<file path="src/rtl/bram_port_arbiter.sv">
// Two-client round-robin arbiter in front of a simple-dual-port BRAM (independent read and write channels).
// Optional same-cycle write-to-read forwarding is enabled by defining BRAM_ARB_WR_FWD_EN.
module bram_port_arbiter #(
   parameter int unsigned WID_MEM = 1,
   parameter int unsigned ADDR_W  = 13
) (
   input  logic               clk,
   input  logic               reset,
   input  logic               c0_req,
   input  logic               c0_we,
   input  logic [ADDR_W-1:0]  c0_addr,
   input  logic [WID_MEM-1:0] c0_wdata,
   output logic               c0_gnt,
   output logic               c0_rvalid,
   output logic [WID_MEM-1:0] c0_rdata,
   input  logic               c1_req,
   input  logic               c1_we,
   input  logic [ADDR_W-1:0]  c1_addr,
   input  logic [WID_MEM-1:0] c1_wdata,
   output logic               c1_gnt,
   output logic               c1_rvalid,
   output logic [WID_MEM-1:0] c1_rdata,
   output logic [ADDR_W-1:0]  mem_raddr,
   output logic [ADDR_W-1:0]  mem_waddr,
   output logic [WID_MEM-1:0] mem_din,
   output logic               mem_we,
   input  logic [WID_MEM-1:0] mem_dout
);

   logic rd_req0, rd_req1, wr_req0, wr_req1;
   logic rd_gnt0, rd_gnt1, wr_gnt0, wr_gnt1;
   logic rr_rd, rr_wr;
   logic rvalid0_q, rvalid1_q;
   logic [WID_MEM-1:0] rdata0_q, rdata1_q;
   logic [WID_MEM-1:0] rd_data;

   // Channel split and round-robin grant; rr==0 favours client 0 when contested
   always_comb begin
      rd_req0 = reset & c0_req & ~c0_we;
      rd_req1 = reset & c1_req & ~c1_we;
      wr_req0 = reset & c0_req & c0_we;
      wr_req1 = reset & c1_req & c1_we;
      rd_gnt0 = rd_req0 & (~rd_req1 | ~rr_rd);
      rd_gnt1 = rd_req1 & (~rd_req0 | rr_rd);
      wr_gnt0 = wr_req0 & (~wr_req1 | ~rr_wr);
      wr_gnt1 = wr_req1 & (~wr_req0 | rr_wr);
   end

   assign c0_gnt = rd_gnt0 | wr_gnt0;
   assign c1_gnt = rd_gnt1 | wr_gnt1;

   // RAM port muxes; idle channels drive zero
   always_comb begin
      mem_raddr = '0;
      mem_waddr = '0;
      mem_din   = '0;
      mem_we    = wr_gnt0 | wr_gnt1;
      if (rd_gnt0)      mem_raddr = c0_addr;
      else if (rd_gnt1) mem_raddr = c1_addr;
      if (wr_gnt0) begin
         mem_waddr = c0_addr;
         mem_din   = c0_wdata;
      end else if (wr_gnt1) begin
         mem_waddr = c1_addr;
         mem_din   = c1_wdata;
      end
   end

`ifdef BRAM_ARB_WR_FWD_EN
   logic               fwd_q;
   logic [WID_MEM-1:0] din_q;

   // A read colliding with a same-cycle write returns the new word
   always_ff @(posedge clk) begin
      if (!reset) begin
         fwd_q <= 1'b0;
         din_q <= '0;
      end else begin
         fwd_q <= (rd_gnt0 | rd_gnt1) & mem_we & (mem_raddr == mem_waddr);
         din_q <= mem_din;
      end
   end

   assign rd_data = fwd_q ? din_q : mem_dout;
`else
   assign rd_data = mem_dout;
`endif

   // A response due in a reset cycle is dropped
   assign c0_rvalid = rvalid0_q & reset;
   assign c1_rvalid = rvalid1_q & reset;
   assign c0_rdata  = c0_rvalid ? rd_data : rdata0_q;
   assign c1_rdata  = c1_rvalid ? rd_data : rdata1_q;

   always_ff @(posedge clk) begin
      if (!reset) begin
         rr_rd     <= 1'b0;
         rr_wr     <= 1'b0;
         rvalid0_q <= 1'b0;
         rvalid1_q <= 1'b0;
         rdata0_q  <= '0;
         rdata1_q  <= '0;
      end else begin
         if (rd_req0 & rd_req1) rr_rd <= ~rr_rd;
         if (wr_req0 & wr_req1) rr_wr <= ~rr_wr;
         rvalid0_q <= rd_gnt0;
         rvalid1_q <= rd_gnt1;
         if (c0_rvalid) rdata0_q <= rd_data;
         if (c1_rvalid) rdata1_q <= rd_data;
      end
   end

endmodule
</file>
<file path="config.mk">
export PLATFORM = ihp-sg13g2
export DESIGN_NAME = bram_port_arbiter
export DESIGN_NICKNAME = d
export VERILOG_FILES = /design/src/rtl/bram_port_arbiter.sv
export SDC_FILE = /design/constraint.sdc
export NUM_CORES = 1
export LEC_CHECK = 0
export BUFFER_PORTS_ARGS = -buffer_cell sg13g2_buf_2
export CAP_MARGIN = 40
export CORE_AREA = 18 18 81 84
export CTS_BUF_LIST = sg13g2_buf_4 sg13g2_buf_8
export CTS_CLUSTER_DIAMETER = 60
export DETAILED_ROUTE_END_ITERATION = 10
export DIE_AREA = 0 0 99 102
export GPL_TIMING_DRIVEN = 0
export PLACE_DENSITY = 0.71
export SLEW_MARGIN = 10
export SYNTH_ARGS = -nofsm -noshare
export SYNTH_HDL_FRONTEND = slang
export SYNTH_SLANG_ARGS = --single-unit
</file>
<file path="constraint.sdc">
create_clock -name clk -period 1.4 [get_ports clk]
set_input_delay 0.28 -clock clk [delete_from_list [all_inputs] [get_ports clk]]
set_output_delay 0.28 -clock clk [all_outputs]
set_load 0.1 [all_outputs]
</file>
==> flow_summary_export.csv, run 1 <==
group,metric,value,unit
clock_network,h-tree-depth,1,
routing,vias,1409,
clock_network,cts_hold_buf,0,
routing,drtPass1Iterations,4,
clock_network,cts_buffer_depth,2,
grt,antenna_found_initial,0,
floorplanning,rows,17,
placement,dp_slack,-252,ps
routing,wire_per_inst,27.3,um
final_layout,final.fill_count,172,
synthesis,synth.top_cell.area_share,19.8,%
power_and_ir_drop,p_leak,0.0960,uW
sta,relSlewSlack,91.2,%
routing,wirelength_metal2,3490,um
routing,totalWireLength,6480,um
sta,fin_hold_ws,297,ps
critical_path,required,1120,ps
synthesis,syn_area,0.00154,mm^2
floorplanning,die-area,0.0101,mm^2
final_layout,nets,274,
sta,final.setup.tns,0,ps
floorplanning,fp.dieH,102,um
synthesis,synth_warnings,1,
sta,setup_ws,32.3,ps
grt,grt-ovfl-total,0,
critical_path,timing.rr.start,"rr_rd",
synthesis,ys_ff_latch,6,
sta,hold_viol,0,
sta,tightest_slew,220,ps
sta,slew_violations,0,
synthesis,synthCells,126,
worst_hold_path,hold_path_depth,2,
floorplanning,ios,69,
final_layout,diodes,0,
grt,grt_util_all_layers,7.99,%
outcome,status,"finished, final reports clean",
critical_path,rr_endpoint,"rvalid1_q",
grt,grt_pass1_vias,1293,
synthesis,ys.flop_type,"dfrbpq_1",
clock_network,clock-sinks,6,
routing,drtIter0Drc,89,
floorplanning,tapCellCount,0,
routing,ant_nets,0,
synthesis,yosysTopAreaCell,"nand4_1",
critical_path,cp-end-kind,"output pin",
sta,finalSetupViolCount,0,
critical_path,path_max_fanout,6,
placement,port-buffer-count,67,
floorplanning,core_area,0.00401,mm^2
critical_path,arrival,1090,ps
synthesis,synthTopCellsByArea,"nand4_1, dfrbpq_1, o21ai_1",
sta,min_period_over_period,97.7,%
critical_path,critical_path_class,"input port to output pin",
floorplanning,die_x,99,um
routing,drc,0,
critical_path,cp-start-kind,"input port",
critical_path,rr_worst_depth,5,
grt,grt_pass1_wl,8910,um
power_and_ir_drop,max-vdd-ir-drop,0.00157,V
clock_network,clkTransAtPathRegs,30,ps
routing,wl_metal3,2530,um
clock_network,numCtsBuffers,3,
grt,grt_max_degree,9,
worst_hold_path,min_to,"rdata0_q",
sta,finalClockSkew,3.02,ps
floorplanning,start_util,38.4,%
worst_hold_path,worstHoldPathType,"register to register",
critical_path,r2r_slack,670,ps
sta,drv_fanout,0,
placement,gp_congestion,0.571,
final_layout,areaGrowthSynthToFinish,103,%
routing,route.metal4.wl,456,um
power_and_ir_drop,powerDensity,256,mW/mm^2
worst_hold_path,hp-start,"rvalid0_q",
synthesis,synth.distinct_cells,22,
routing,vias_per_cell,5.95,
sta,period_needed,1370,ps
final_layout,drive_above_1_share,44.7,%
clock_network,clock_latency,160,ps
flow_run,maxCapViolCount,0,
placement,dp_hpwl,4710,um
clock_network,root_buffer,"buf_4",
clock_network,tritoncts,"built",
synthesis,ys_seq_area_share,19.1,%
synthesis,syn_area_per_cell,12.2,um^2
sta,fmax,731,MHz
per-layer routing:
layer   up-vias  part of all wire (%)  track usage [%]
Metal1      685                     -                -
Metal2      646                    54             21.2
Metal3       78                    39             11.7
Metal4        0                   7.0                0
Metal5        -                     0                0
flip-flops by register name, summed over array words and instances (netlist names):
signal     count
rdata0_q       1
rdata1_q       1
rr_rd          1
rr_wr          1
rvalid0_q      1
rvalid1_q      1
worst max-delay path, stage by stage:
cell and delay, ps:
buf_4 90, and2_1 100, o21ai_1 50, buf_2 100, buf_1 120, o21ai_1 130, buf_4 210
synth_stat cells (2+ instances only):
library cell	n
nand3b_1	2
buf_2	8
nand2b_1	4
buf_8	4
nor2_1	3
nand4_1	28
o21ai_1	31
nand2_1	17
buf_4	3
a21oi_1	4
mux2_1	2
inv_1	2
dfrbpq_1	6
and2_1	4
where the power goes:
group | internal, uW | switching [uW]
logic | 180 | 261
clock network | 77.9 | 38.9
registers | 239 | 2.49
repair_timing:
action                                  4_1_cts  5_1_grt
endpoints found under the setup margin       24       30
gates resized for setup                      46       42
pin swaps                                     5       16
setup buffers                                 5       22
stage by stage:
step	util [%]	instance area [um^2]	power [uW]	instances
finish	77.8	3120	800	237
global route	77.8	3120	831	237
CTS	65.6	2630	736	215
detailed placement	57.6	2310	583	209
global placement	55.6	2230	572	198
floorplan	-	1620	488	131
cell usage in the layout, fill, tap and decap left out, types with 3 or more instances in the layout:
| cell | count |
|---|---|
| nand2b_1 | 3 |
| buf_8 | 32 |
| buf_2 | 40 |
| nand4_1 | 28 |
| o21ai_1 | 31 |
| buf_16 | 4 |
| buf_4 | 19 |
| dfrbpq_1 | 6 |
| nand2_1 | 14 |
| nand2_2 | 3 |
| buf_1 | 27 |
| tiehi | 6 |
| a21oi_1 | 4 |
layout make-up:
cell class / instances / area, um^2 / area share [%]
plain buffers: 14 / 281 / 9.01
multi-input cells: 101 / 1000 / 32.1
repair buffers: 105 / 1450 / 46.3
clock buffers: 3 / 43.5 / 1.40
inverters: 2 / 10.9 / 0.349
flip-flops and latches: 6 / 294 / 9.42
tie cells: 6 / 43.5 / 1.40
cells by family after synthesis:
| group | count (synthesis) | synth area share (%) |
|---|---|---|
| buffers and inverters | 18 | 17.3 |
| and+or+nand+nor | 62 | 38.4 |
| muxes | 2 | 2.36 |
| AOI/OAI and AO/OA | 36 | 21.3 |
| other | 1 | 0.472 |
| xor gates and xnor gates | 1 | 0.943 |
| DFF | 6 | 19.1 |
how the worst max path moves through the flow:
| stage | end | start | depth (start not counted) |
|---|---|---|---|
| after detailed placement | mem_raddr[10] | reset | 7 |
| final | mem_waddr[0] | c1_we | 7 |
| after global placement | mem_raddr[7] | c0_req | 6 |
| after CTS | mem_raddr[10] | c0_we | 8 |
| after global routing | mem_waddr[0] | c1_we | 7 |
| after floorplan | mem_waddr[10] | c1_we | 5 |
No activity file was read; power rests on OpenSTA's default activity.
==> inputs of run 2 (changes only) <==
- clock period: 1.4 -> 1.3 ns (I/O delays scaled with it)
==> run 2 against run 1 <==
Clock skew down 1.1 ps. Worst hold slack better by 4.3 ps. Clock-buffer cell count unchanged. Non-clock buffer count up 5. Power up 14%. Routed wire length up 14%. Setup slack worse by 85 ps. Register-to-register slack worse by 200 ps. Critical path depth up 1. The run now ends with negative setup slack unresolved.
==> flow_summary_export.csv, run 2 (synthesis results as in run 1) <==
group,metric,value,unit
clock_network,clock-sinks,6,
critical_path,required,1040,ps
grt,grt_util_all_layers,8.43,%
power_and_ir_drop,p_leak,0.0904,uW
final_layout,drive_above_1_share,46.7,%
grt,antenna_found_initial,0,
grt,grt_pass1_vias,1362,
power_and_ir_drop,max-vdd-ir-drop,0.00272,V
final_layout,final.fill_count,139,
outcome,status,"finished, violations left",
sta,min_period_over_period,104,%
worst_hold_path,worstHoldPathType,"input port to register",
critical_path,cp-start-kind,"input port",
placement,dp_slack,-312,ps
critical_path,path_max_fanout,8,
floorplanning,start_util,38.4,%
floorplanning,rows,17,
clock_network,cts_hold_buf,0,
final_layout,nets,279,
routing,totalWireLength,7390,um
sta,tightest_slew,221,ps
routing,drc,0,
floorplanning,die-area,0.0101,mm^2
sta,rsz0062_at_grt,"yes",
power_and_ir_drop,powerDensity,268,mW/mm^2
floorplanning,die_x,99,um
critical_path,arrival,1090,ps
final_layout,multi_input_area,992,um^2
sta,relSlewSlack,91.2,%
sta,hold_viol,0,
final_layout,regArea,298,um^2
final_layout,areaGrowthSynthToFinish,120,%
routing,drtPass1Iterations,4,
final_layout,utilization,84.4,%
floorplanning,ios,69,
clock_network,h-tree-depth,1,
critical_path,critical-path-max-stage-delay,140,ps
critical_path,crit_chain,"buf_16 -> nand2b_1 -> o21ai_1 -> buf_4 -> buf_16 -> buf_16 -> o21ai_1 -> buf_8",
grt,grt_max_degree,9,
critical_path,cp-end-kind,"output pin",
placement,gp_congestion,0.571,
clock_network,numCtsBuffers,3,
clock_network,clkTransAtPathRegs,30,ps
critical_path,path_common_cell,"buf_16",
placement,dp_hpwl,4710,um
grt,grt_pass1_wl,9330,um
routing,ant_nets,0,
final_layout,diodes,0,
floorplanning,core_area,0.00401,mm^2
floorplanning,fp.dieH,102,um
sta,drv_fanout,0,
sta,setup_ws,-52.7,ps
clock_network,tritoncts,"built",
sta,finalClockSkew,1.95,ps
routing,wire_per_inst,30.6,um
flow_run,maxCapViolCount,0,
outcome,violations,"negative setup slack",
critical_path,critPathTopFamily,"buffers and inverters",
grt,grt-ovfl-total,0,
routing,drtIter0Drc,138,
routing,vias,1550,
final_layout,final_cell_mix,"buf_2, buf_8, o21ai_1",
sta,fmax,739,MHz
final_layout,final_common_cell,"buf_2",
sta,slew_violations,0,
clock_network,clock_latency,160,ps
placement,port-buffer-count,67,
critical_path,crit_buf_inv,5,
floorplanning,tapCellCount,0,
sta,finalSetupViolCount,18,
critical_path,crit_slowest_cell,"buf_4",
clock_network,root_buffer,"buf_4",
critical_path,critical_path_class,"input port to output pin",
routing,vias_per_cell,6.40,
clock_network,cts_buffer_depth,2,
sta,period_needed,1350,ps
## run 2: cell count changes in the layout (fill, tap and decap cells not counted), sizes merged
cell and change:
buf +5
## run 2: cell type report
type	count	area share (%)
plain buffers	14	8.95
clock buffers	3	1.29
inverters	2	0.322
multi-input cells	101	29.3
flip-flops and latches	6	8.79
tie cells	6	1.29
repair buffers	110	50.1
## run 2: worst reg2reg max path, stage delays in order (launching register included)
cell,delay (ps)
dfrbpq_2,200
nand3b_1,160
buf_4,130
buf_8,80
buf_1,70
and3_1,80
## run 2: power breakdown
part           internal, uW  switching, uW
clock network          84.0           45.0
logic                   225            294
registers               258           3.00
## run 2: worst paths after layout
| kind | depth (start not counted) | startpoint | slack (ps) | to |
|---|---|---|---|---|
| max | 8 | c0_we | -50 | mem_raddr[10] |
| min | 3 | mem_dout | 300 | rdata1_q |
| max reg2reg | 5 | rr_rd | 470 | rvalid0_q |
| min reg2reg | 2 | rvalid1_q | 300 | rdata1_q |
## run 2: repair_timing
action / CTS / global route
setup buffers: 15 / 18
cloned: 0 / 0
setup endpoints to repair: 26 / 30
pin swaps: 11 / 20
resized for setup: 71 / 36
## run 2: routing by layer
metal   GRT usage, %  wire length [um]
Metal2          22.5              4040
Metal5             0                 3
Metal3          12.3              2850
Metal4             0               493
## run 2: metrics by stage
step | hold slack (ps) | TNS (ps) | total power (uW) | area [um^2] | instances
floorplan | 278 | -6950 | 526 | 1620 | 131
global placement | 287 | -550 | 615 | 2230 | 198
detailed placement | 295 | -5810 | 628 | 2310 | 209
CTS | 299 | -8.22 | 827 | 2890 | 225
global route | 298 | -1660 | 941 | 3390 | 242
finish | 301 | -312 | 909 | 3390 | 242
==> inputs of run 3 (changes only) <==
- ABC_AREA: default -> 1
- PLACE_DENSITY: 0.71 -> 0.69
==> run 3 against run 2 <==
The flow still finishes with violations (negative setup slack). Die area is the same. Cell area grew 3.1%. Routed wire length shrank 2.4%. Cell count is 5.8% higher. Synthesized cell count up 13%. Sequential cell count unchanged. Clock skew is 2.0 ps higher. Core utilization up 2.6 points. Sequential power shrank 2%. Via count decreased by 4.9%. Clock power is 3% higher. Critical path type unchanged. Critical endpoint is now mem_raddr[9].
==> flow_summary_export.csv, run 3 <==
group,metric,value,unit
floorplanning,die-area,0.0101,mm^2
critical_path,critical_path_class,"input port to output pin",
synthesis,syn_area_per_cell,10.3,um^2
synthesis,synth.distinct_cells,13,
synthesis,synthCells,143,
outcome,violations,"negative setup slack",
sta,final.setup.tns,-122,ps
sta,fmax,754,MHz
placement,post_dp_cell_area,0.00230,mm^2
synthesis,synth_xor_area_share,0,%
power_and_ir_drop,p_leak,0.0906,uW
grt,grt_util_all_layers,8.04,%
routing,drtPass1Iterations,4,
synthesis,syn_area,0.00147,mm^2
critical_path,required,1040,ps
synthesis,synth.most_common_cell,"nand3_1",
power_and_ir_drop,max-vdd-ir-drop,0.00687,V
critical_path,crit_chain,"buf_16 -> nand2_2 -> nor2_2 -> nand2_2 -> buf_8 -> buf_16 -> nand3_1 -> nand2_2 -> buf_8",
placement,port-buffer-count,68,
floorplanning,rows,17,
synthesis,synth.mux.area_fraction,0,%
sta,setup_ws,-25.4,ps
floorplanning,tapCellCount,0,
grt,grt-ovfl-total,0,
sta,relSlewSlack,91.3,%
critical_path,cp-end-kind,"output pin",
clock_network,numCtsBuffers,3,
clock_network,cts_buffer_depth,2,
routing,wire_per_inst,28.2,um
synthesis,ys_ff_latch,6,
placement,gp_congestion,0.578,
synthesis,yosysTopAreaCell,"nand3_1",
routing,totalWireLength,7210,um
synthesis,synth_compound_area_share,1.23,%
grt,grt_pass1_wl,8940,um
final_layout,nets,293,
placement,dp_hpwl,4530,um
critical_path,cp.depth,9,
clock_network,clock-sinks,6,
sta,tightest_slew,218,ps
clock_network,clkTransAtPathRegs,30,ps
worst_hold_path,hold_path_depth,3,
critical_path,rr_worst_depth,6,
power_and_ir_drop,p_total,876,uW
synthesis,synth.top_cell.area_share,34.6,%
floorplanning,die_x,99,um
critical_path,critPathTopFamily,"simple AND/OR/NAND/NOR gates",
floorplanning,ios,69,
grt,grt_max_degree,9,
sta,slew_violations,0,
grt,grt_pass1_vias,1312,
critical_path,cp-start-kind,"input port",
floorplanning,start_util,36.7,%
routing,vias,1474,
routing,drtIter0Drc,162,
synthesis,synthTopCellsByArea,"nand3_1, nand2_1, dfrbpq_1",
sta,drv_fanout,0,
synthesis,ys.flop_type,"dfrbpq_1",
clock_network,clock_latency,160,ps
final_layout,final.fill_count,122,
critical_path,path_max_fanout,8,
floorplanning,core_area,0.00401,mm^2
floorplanning,fp.dieH,102,um
final_layout,fin_area,0.00349,mm^2
grt,antenna_found_initial,0,
sta,rsz0062_at_grt,"yes",
critical_path,path_common_cell,"nand2_2",
clock_network,cts_hold_buf,0,
final_layout,diodes,0,
synthesis,ys_seq_area_share,20.0,%
critical_path,crit_buf_inv,4,
clock_network,tritoncts,"built",
synthesis,synth_comb_area_leader,"simple AND/OR/NAND/NOR gates",
final_layout,drive_above_1_share,51.2,%
synthesis,synth_warnings,1,
critical_path,crit_slowest_cell,"nor2_2",
clock_network,h-tree-depth,1,
final_layout,final_common_cell,"nand3_1",
routing,ant_nets,0,
worst_hold_path,worstHoldPathType,"input port to register",
outcome,status,"finished, violations left",
routing,drc,0,
critical_path,critical-path-max-stage-delay,160,ps
sta,min_period_over_period,102,%
flow_run,maxCapViolCount,0,
sta,period_needed,1330,ps
power_and_ir_drop,powerDensity,251,mW/mm^2
synthesis,netlist_top_cells_count,"nand3_1, nand2_1, inv_1",
synthesis,synthSimpleGateAreaFrac,66.9,%
sta,finalSetupViolCount,10,
sta,hold_viol,0,
routing,vias_per_cell,5.76,
sta,finalClockSkew,3.92,ps
final_layout,final_cell_mix,"nand3_1, buf_8, buf_2",
clock_network,root_buffer,"buf_4",
final_layout,areaGrowthSynthToFinish,138,%
critical_path,arrival,1070,ps
-- run 3: logic make-up (layout without fill, tap and decap cells) --
| family | Yosys count | in the layout |
|---|---|---|
| other | 1 | 6 |
| buffers and inverters | 18 | 126 |
| AND/OR/NAND/NOR | 116 | 116 |
| AO/OA/AOI/OAI | 2 | 2 |
| flip-flops | 6 | 6 |
-- run 3: area by class of cell --
type                            instances  area, um^2  area share, %
Buffer                                 10         234           6.70
Clock buffer                            3        43.5           1.25
Inverter                                8        45.4           1.30
Multi-Input combinational cell        118        1110           31.7
Sequential cell                         6         294           8.42
Tie cell                                6        43.5           1.25
Timing Repair Buffer                  105        1720           49.4
-- run 3: worst paths after layout --
check | startpoint | endpoint | slack (ps)
setup / recovery | c1_req | mem_raddr[9] | -30
hold / removal | mem_dout | rdata0_q | 300
setup reg to reg | rr_rd | rvalid1_q | 520
hold reg to reg | rdata1_q | rdata1_q | 320
-- run 3: worst reg2reg max path, stage delays in order (launching register included) --
cell,delay [ps]
dfrbpq_1,200
inv_1,70
nand2_2,110
buf_8,120
buf_16,80
nand2_1,50
inv_1,30
-- run 3: routing by layer --
metal	part of all wire, %	vias to the layer above	routed length, um	track usage, %
Metal5	0	-	0	0
Metal4	7.9	0	567	0.470
Metal3	39	86	2780	10.7
Metal2	54	687	3870	22.2
Metal1	-	701	-	-
-- run 3: through the flow --
| step | cells | utilization, % | worst slack, ps | hold WS, ps |
|---|---|---|---|---|
| 2_1_floorplan | 148 | - | 12.7 | 294 |
| 3_3_place_gp | 216 | 55.5 | -114 | 306 |
| 3_5_place_dp | 226 | 57.3 | -467 | 315 |
| 4_1_cts | 240 | 74.0 | -18.7 | 304 |
| 5_1_grt | 256 | 87.1 | -90.1 | 313 |
| 6_report | 256 | 87.1 | -25.4 | 302 |
-- run 3: what timing repair did --
| action | in CTS | in global routing |
|---|---|---|
| gates resized for setup | 74 | 37 |
| endpoints found under the setup margin | 29 | 27 |
| pin swaps | 11 | 30 |
| setup buffers | 11 | 16 |
-- run 3: where the power goes --
part           switching (uW)  total (uW)  internal [uW]
registers                1.13         256            255
logic                     282         487            205
clock network            49.0         133           84.1
total                     332         876            544
